[src/rtl/seq_cla_adder_pkg.sv]
// Shared types and sizing helpers for the nibble-serial CLA adder.
package seq_add_pkg;

    typedef enum logic [1:0] {
        IDLE = 2'd0,
        RUN  = 2'd1,
        DONE = 2'd2
    } state_t;

    localparam int NIBBLE_W = 4;

    function automatic int idx_width(input int nibbles);
        return (nibbles <= 1) ? 1 : $clog2(nibbles);
    endfunction

endpackage

[src/rtl/seq_cla_adder_cla.sv]
// 4-bit carry-lookahead adder: all internal carries from generate/propagate terms.
module cla (
    input  logic [3:0] A,
    input  logic [3:0] B,
    input  logic       Cin,
    output logic [3:0] S,
    output logic       Cout
);
    logic [3:0] g, p;
    logic [4:0] c;

    assign g = A & B;
    assign p = A ^ B;

    assign c[0] = Cin;
    assign c[1] = g[0] | (p[0] & Cin);
    assign c[2] = g[1] | (p[1] & g[0]) | (p[1] & p[0] & Cin);
    assign c[3] = g[2] | (p[2] & g[1]) | (p[2] & p[1] & g[0]) | (p[2] & p[1] & p[0] & Cin);
    assign c[4] = g[3] | (p[3] & g[2]) | (p[3] & p[2] & g[1]) | (p[3] & p[2] & p[1] & g[0])
                | (p[3] & p[2] & p[1] & p[0] & Cin);

    assign S    = p ^ c[3:0];
    assign Cout = c[4];
endmodule

[src/rtl/seq_cla_adder.sv]
// WIDTH-bit add/sub built by time-sharing one 4-bit CLA over WIDTH/4 cycles, LSB nibble first.
module seq_cla_adder
    import seq_add_pkg::*;
#(
    parameter int WIDTH = 16
) (
    input  logic             clk,
    input  logic             rst,
    input  logic             in_valid,
    output logic             in_ready,
    input  logic [WIDTH-1:0] a,
    input  logic [WIDTH-1:0] b,
    input  logic             cin,
    input  logic             sub,
    output logic             out_valid,
    input  logic             out_ready,
    output logic [WIDTH-1:0] sum,
    output logic             cout,
    output logic             overflow,
    output logic             busy
);
    localparam int NIBBLES = WIDTH / NIBBLE_W;
    localparam int IDX_W   = idx_width(NIBBLES);
    localparam logic [IDX_W-1:0] LAST_IDX = IDX_W'(NIBBLES - 1);

    generate
        if ((WIDTH % NIBBLE_W) != 0 || WIDTH < NIBBLE_W) begin : g_bad_width
            $error("seq_cla_adder: WIDTH must be a multiple of 4 and >= 4");
        end
    endgenerate

    state_t              state_q, state_d;
    logic [WIDTH-1:0]    a_q, a_d, b_q, b_d, sum_q, sum_d;
    logic                carry_q, carry_d, cout_q, cout_d, ovf_q, ovf_d;
    logic [IDX_W-1:0]    idx_q, idx_d;
    logic [NIBBLE_W-1:0] nib_a, nib_b, cla_s;
    logic                cla_co;

    assign nib_a = a_q[idx_q*NIBBLE_W +: NIBBLE_W];
    assign nib_b = b_q[idx_q*NIBBLE_W +: NIBBLE_W];

    cla u_cla (
        .A   (nib_a),
        .B   (nib_b),
        .Cin (carry_q),
        .S   (cla_s),
        .Cout(cla_co)
    );

    always_comb begin
        state_d = state_q;
        a_d     = a_q;
        b_d     = b_q;
        sum_d   = sum_q;
        carry_d = carry_q;
        cout_d  = cout_q;
        ovf_d   = ovf_q;
        idx_d   = idx_q;
        case (state_q)
            IDLE: begin
                if (in_valid) begin
                    // Subtraction folds into the adder as A + ~B + 1.
                    a_d     = a;
                    b_d     = sub ? ~b : b;
                    carry_d = sub ? 1'b1 : cin;
                    idx_d   = '0;
                    state_d = RUN;
                end
            end
            RUN: begin
                sum_d[idx_q*NIBBLE_W +: NIBBLE_W] = cla_s;
                carry_d = cla_co;
                if (idx_q == LAST_IDX) begin
                    idx_d   = '0;
                    state_d = DONE;
                    cout_d  = cla_co;
                    ovf_d   = (a_q[WIDTH-1] == b_q[WIDTH-1]) && (cla_s[NIBBLE_W-1] != a_q[WIDTH-1]);
                end else begin
                    idx_d = idx_q + IDX_W'(1);
                end
            end
            DONE: begin
                if (out_ready) state_d = IDLE;
            end
            default: state_d = IDLE;
        endcase
    end

    always_ff @(posedge clk or posedge rst) begin
        if (rst) begin
            state_q <= IDLE;
            a_q     <= '0;
            b_q     <= '0;
            sum_q   <= '0;
            carry_q <= 1'b0;
            cout_q  <= 1'b0;
            ovf_q   <= 1'b0;
            idx_q   <= '0;
        end else begin
            state_q <= state_d;
            a_q     <= a_d;
            b_q     <= b_d;
            sum_q   <= sum_d;
            carry_q <= carry_d;
            cout_q  <= cout_d;
            ovf_q   <= ovf_d;
            idx_q   <= idx_d;
        end
    end

    assign in_ready  = (state_q == IDLE) && !rst;
    assign out_valid = (state_q == DONE);
    assign busy      = (state_q == RUN) || (state_q == DONE);
    assign sum       = sum_q;
    assign cout      = cout_q;
    assign overflow  = ovf_q;
endmodule

[config.mk]
export PLATFORM = ihp-sg13g2
export DESIGN_NAME = seq_cla_adder
export DESIGN_NICKNAME = d
export VERILOG_FILES = /design/src/rtl/seq_cla_adder_pkg.sv /design/src/rtl/seq_cla_adder_cla.sv /design/src/rtl/seq_cla_adder.sv
export SDC_FILE = /design/constraint.sdc
export NUM_CORES = 1
export LEC_CHECK = 0
export CORE_ASPECT_RATIO = 0.75
export CORE_MARGIN = 20
export CORE_UTILIZATION = 45
export DETAILED_ROUTE_END_ITERATION = 8
export DONT_BUFFER_PORTS = 1
export PLACE_DENSITY = 0.6
export SLEW_MARGIN = 15
export SYNTH_ARGS = -nofsm -noshare
export SYNTH_HDL_FRONTEND = slang
export SYNTH_SLANG_ARGS = --single-unit
[constraint.sdc]
create_clock -name clk -period 1.7 [get_ports clk]
set_input_delay 0.255 -clock clk [delete_from_list [all_inputs] [get_ports clk]]
set_output_delay 0.255 -clock clk [all_outputs]
set_load 0.01 [all_outputs]
; ---- Word level (Yosys, flattened, before mapping)
; Cells that the tools add are included.
[classes]
bitwise = 30
n_eq_ne = 8
shift = 4
magnitude_cmp = 0
reduce_logical = 10
n_addsub = 2
n_mul = 0
div_mod_pow = 0
n_mux = 12
[ops]
columns = cell, count
row1 = 4-bit negation with 34-bit output, 1
row2 = "4-bit by 34-bit variable shift with 16-bit output, first input constant", 1
row3 = 4-bit by 34-bit indexed part select with 16-bit output, 1
row4 = 16-bit by 5-bit indexed part select with 4-bit output, 2
row5 = 1-bit AND, 16
row6 = 16-bit bitwise mux, 1
row7 = 16-bit 2-to-1 mux, 1
row8 = 16-bit inverter, 1
row9 = 2-bit 2-to-1 mux, 5
row10 = 1-bit OR, 10
row11 = 4-bit bitwise XOR, 2
row12 = 2-bit one-hot mux with 3 select lines, 1
row13 = 2-bit AND reduction, 3
row14 = 4-bit AND, 1
row15 = "2-bit equality test, second input constant", 2
row16 = "2-bit != test, second input constant", 2
row17 = 2-bit one-hot mux with 2 select lines, 1
row18 = 3-bit AND reduction, 1
row19 = "2-bit by 1-bit adder with 2-bit output, second input constant", 1
row20 = "2-bit by 1-bit equality test with 1-bit output, second input constant", 1
row21 = 1-bit logical AND, 2
row22 = 2-bit logical NOT, 1
row23 = 1-bit 2-to-1 mux, 2
row24 = "2-bit by 1-bit != test with 1-bit output, second input constant", 1
row25 = 6 further kinds, 6
[word_totals]
mem_bits_rw = 0
memories = 0
ff_bits = 55
output_inout_bits = 21
rom_bits = 0
latch_bits = 0

; ---- Depth between registers and ports, before layout
[depth]
ltp_word = 9
depth_mapped = 8
ltp_nobuf = 7

; ---- Modules after synthesis
; A second synthesis with hierarchy kept.
[hier_totals]
hier_cells = 198
hier_area_um2 = 4842.6
[modules_own_cells]
columns = module, n_inst, cells_per_inst, area_per_inst_um2
row1 = seq_cla_adder, 1, 176, 4603.1
row2 = cla, 1, 22, 239.5

; ---- Worst setup path before layout
; No wires, ideal clock.
[synth_path]
path_kind = flip-flop to flip-flop
start = register idx_q[0]
end = register ovf_q, in the netlist overflow
arrival_ns = 1.392
slack_ns = 0.187
stages_incl_launch_ff = 9
path_buffers = 1
setup_ns = 0.121
synth_period_minus_slack_ns = 1.513
cell_sequence = dfrbpq_1 -> buf_16 -> mux4_1 -> o21ai_1 -> a21o_1 -> a221oi_1 -> xnor2_1 -> mux2_1 -> a21oi_2
[synth_between]
elab_chain_len = 9
[synth_rtl]
columns = item, line
row1 = from (decl), seq_cla_adder.sv:35  ; logic [IDX_W-1:0] idx_q, idx_d;
row2 = from (signal assigned), seq_cla_adder.sv:107  ; idx_q <= idx_d;
row3 = 16-bit by 5-bit indexed part select with 4-bit output (on tied branches), "seq_cla_adder.sv:39, seq_cla_adder.sv:40"
row4 = 4-bit bitwise XOR / 4-bit AND (equally long branches), "seq_cla_adder_cla.sv:13, seq_cla_adder_cla.sv:12"
row5 = 1-bit AND, seq_cla_adder_cla.sv:18  ; assign c[3] = g[2] | (p[2] & g[1]) | (p[2] & p[1] & g[0]) | (p[2] & p[1] & p[0] & Cin);
row6 = 1-bit OR / 1-bit AND (equally long branches) (2 in series), seq_cla_adder_cla.sv:18
row7 = 1-bit OR, seq_cla_adder_cla.sv:18
row8 = 4-bit bitwise XOR, seq_cla_adder_cla.sv:22  ; assign S = p ^ c[3:0];
row9 = 1-bit != test, seq_cla_adder.sv:77  ; ovf_d = (a_q[WIDTH-1] == b_q[WIDTH-1]) && (cla_s[NIBBLE_W-1] != a_q[WIDTH-1]);
row10 = 1-bit logical AND, seq_cla_adder.sv:77
row11 = to (signal assigned), seq_cla_adder.sv:106  ; ovf_q <= ovf_d;
row12 = to (decl), seq_cla_adder.sv:34  ; logic carry_q, carry_d, cout_q, cout_d, ovf_q, ovf_d;
; Parallel ways exist; a longest one is shown, timed or not.
; A chain may end at the register's enable or synchronous reset.

; ---- Final worst setup path
[layout_path]
start = register idx_q[1]
end = register ovf_q, in the netlist overflow
; Same word-level chain as after synthesis.

==> qor.yml <==
synth.mux.area_fraction: 0.198
synth_compound_area_frac: 0.0558
final_common_cell: "dfrbpq_1"
synth_xor_area_frac: 0.0719
top_level_ports: 59
fin_crit_sh: 0.924
grt_pass1_vias: 1788
synth.avg_cell_area_um2: 22.3
clk_path_buf_depth: 2
worst-setup-path-type: "reg -> reg"
antenna_cells: 0
clk_root_buffer_cell: "buf_4"
die-width_um: 160
grt_usage: 0.0553
cts_buffers: 9
insertion_delay_ns: 0.24
syn_nets: 255
grt_pass1_wl_um: 12600
clkTransAtPathRegs_ns: 0.06
hpwl_um: 6550
final_core_util: 0.480
antenna_found_initial: 0
grt_max_degree: 18
wl_per_cell_um: 34.4
ys_seq_elements: 55
mostFrequentLayoutCells: "54 x dfrbpq_1, 36 x mux2_1, 23 x xnor2_1"
max_freq_ghz: 0.636
synth_comb_area_leader: "multiplexers"
finalCriticalPeriod_ns: 1.57
fp.dieH_um: 130
cp-start-kind: "register"
synth_cells: 217
cts_tree: "built"
clock_sink_count: 55
drive_gt1_frac: 0.0596
area_delta_synth_final_pct: 2.88
synth.distinct_cells: 25
core_region_area_um2: 10400
setup_viol: 0
skew_ns: 0.0118
fin_area_um2: 4990
htreeDepth: 3
required_ns: 1.82
hold_buffers: 0
start_util: 0.466
finalHoldViolCount: 0
drv_fanout: 0
rows: 23
ys.flop_type: "dfrbpq_1"
slew_violations: 0
crit_path_end_kind: "register"
via_per_inst: 6.89
yosys.area_share.simple: 0.0790
drt-initial-drc-count: 90
yosysWarnings: 1
die_area_um2: 20800
seq_area_frac_synth: 0.556
port_buffers: 0
first_pass_iters: 4
tightest_slew_ns: 0.298
max_cap_viol_count: 0
crit_arrival_ns: 1.69
rsz0062_at_grt: "no"
gp_congestion: 0.499
overflow: 0
hp-class: "in -> reg"
path_max_fanout: 7
placed_area_um2: 4840
via_count: 1619
postRouteWirelength_um: 8080
syn_area_um2: 4850
fillCellCount: 571
drc: 0
max_slew_margin: 0.881
ant_nets: 0
tap_cells: 0
nNetsFinal: 274
outcome: "finished clean"
per-layer routing:
metal | GRT usage | vias up | wire (µm)
Metal5 | 0 | - | 0
Metal4 | 0 | 0 | 64
Metal3 | 0.0947 | 19 | 3940
Metal2 | 0.130 | 766 | 4080
Metal1 | - | 834 | -
flip-flops by register name (all words and copies together), names as in the netlist:
name / cells
overflow: 1
carry_q: 1
state_q: 2
sum: 16
a_q: 16
cout: 1
b_q: 16
idx_q: 2
cell usage after synthesis, drive strengths merged, types with 4 or more instances:
master	count	area (µm²)
xnor2	23	334
buf	15	171
or2	4	36.3
and2	4	36.3
o21ai	20	181
mux2	36	653
nand2	20	145
dfrbpq	55	2690
a21oi	5	50.8
mux4	8	305
nor2	10	72.6
inv	4	21.8
per-stage QoR:
step           hold slack, ns  setup WS (ns)  instances   TNS, ns
3_5_place_dp            0.283       -0.00941        224  -0.00941
3_3_place_gp            0.275          0.104        224         0
2_1_floorplan           0.262          0.187        217         0
5_1_grt                 0.110         0.0170        235         0
6_report                0.139          0.129        235         0
4_1_cts                 0.128         0.0273        234         0
area by class of cell:
cell class                      count  area, µm²  area share
Sequential cell                    55       2700       0.541
Inverter                            4       21.8     0.00437
Clock inverter                      1       5.44     0.00109
Timing Repair Buffer               23        172      0.0346
Clock buffer                        9        131      0.0262
Multi-Input combinational cell    143       1960       0.393
critical path, cell delays in order (launching register included):
cell and delay (ns):
dfrbpq_1 0.32, mux4_1 0.33, and2_1 0.12, nor2_1 0.09
a221oi_1 0.09, buf_2 0.11, xnor2_1 0.12, mux2_1 0.20
a21oi_2 0.07
what timing repair did:
item / in CTS / in global routing
setup buffers: 0 / 1
pin swaps: 0 / 1
resized for setup: 1 / 0
gates cloned: 0 / 0
endpoints found under the setup margin: 1 / 6
cell families after synthesis:
family	Yosys count
multiplexers	44
AND/OR/NAND/NOR	47
XOR/XNOR	24
buffers and inverters	19
AO/OA/AOI/OAI	28
flip-flops	55
final timing paths:
check	startpoint	endpoint	slack (ns)	depth (start not counted)
setup / recovery	idx_q[1]$_DFFE_PP0P_	overflow$_DFFE_PP0P_	0.13	8
hold / removal	a[15]	a_q[15]$_DFFE_PP0P_	0.14	1
setup reg to reg	idx_q[1]$_DFFE_PP0P_	overflow$_DFFE_PP0P_	0.13	8
hold reg to reg	b_q[11]$_DFFE_PP0P_	b_q[11]$_DFFE_PP0P_	0.29	2
max in group asynchronous	rst	a_q[3]$_DFFE_PP0P_	0.95	3
min in group asynchronous	rst	b_q[1]$_DFFE_PP0P_	0.32	1
Power is left out: the tool's default activity adds up to more than one toggle a clock period on the data nets, which glitch-free logic cannot reach.
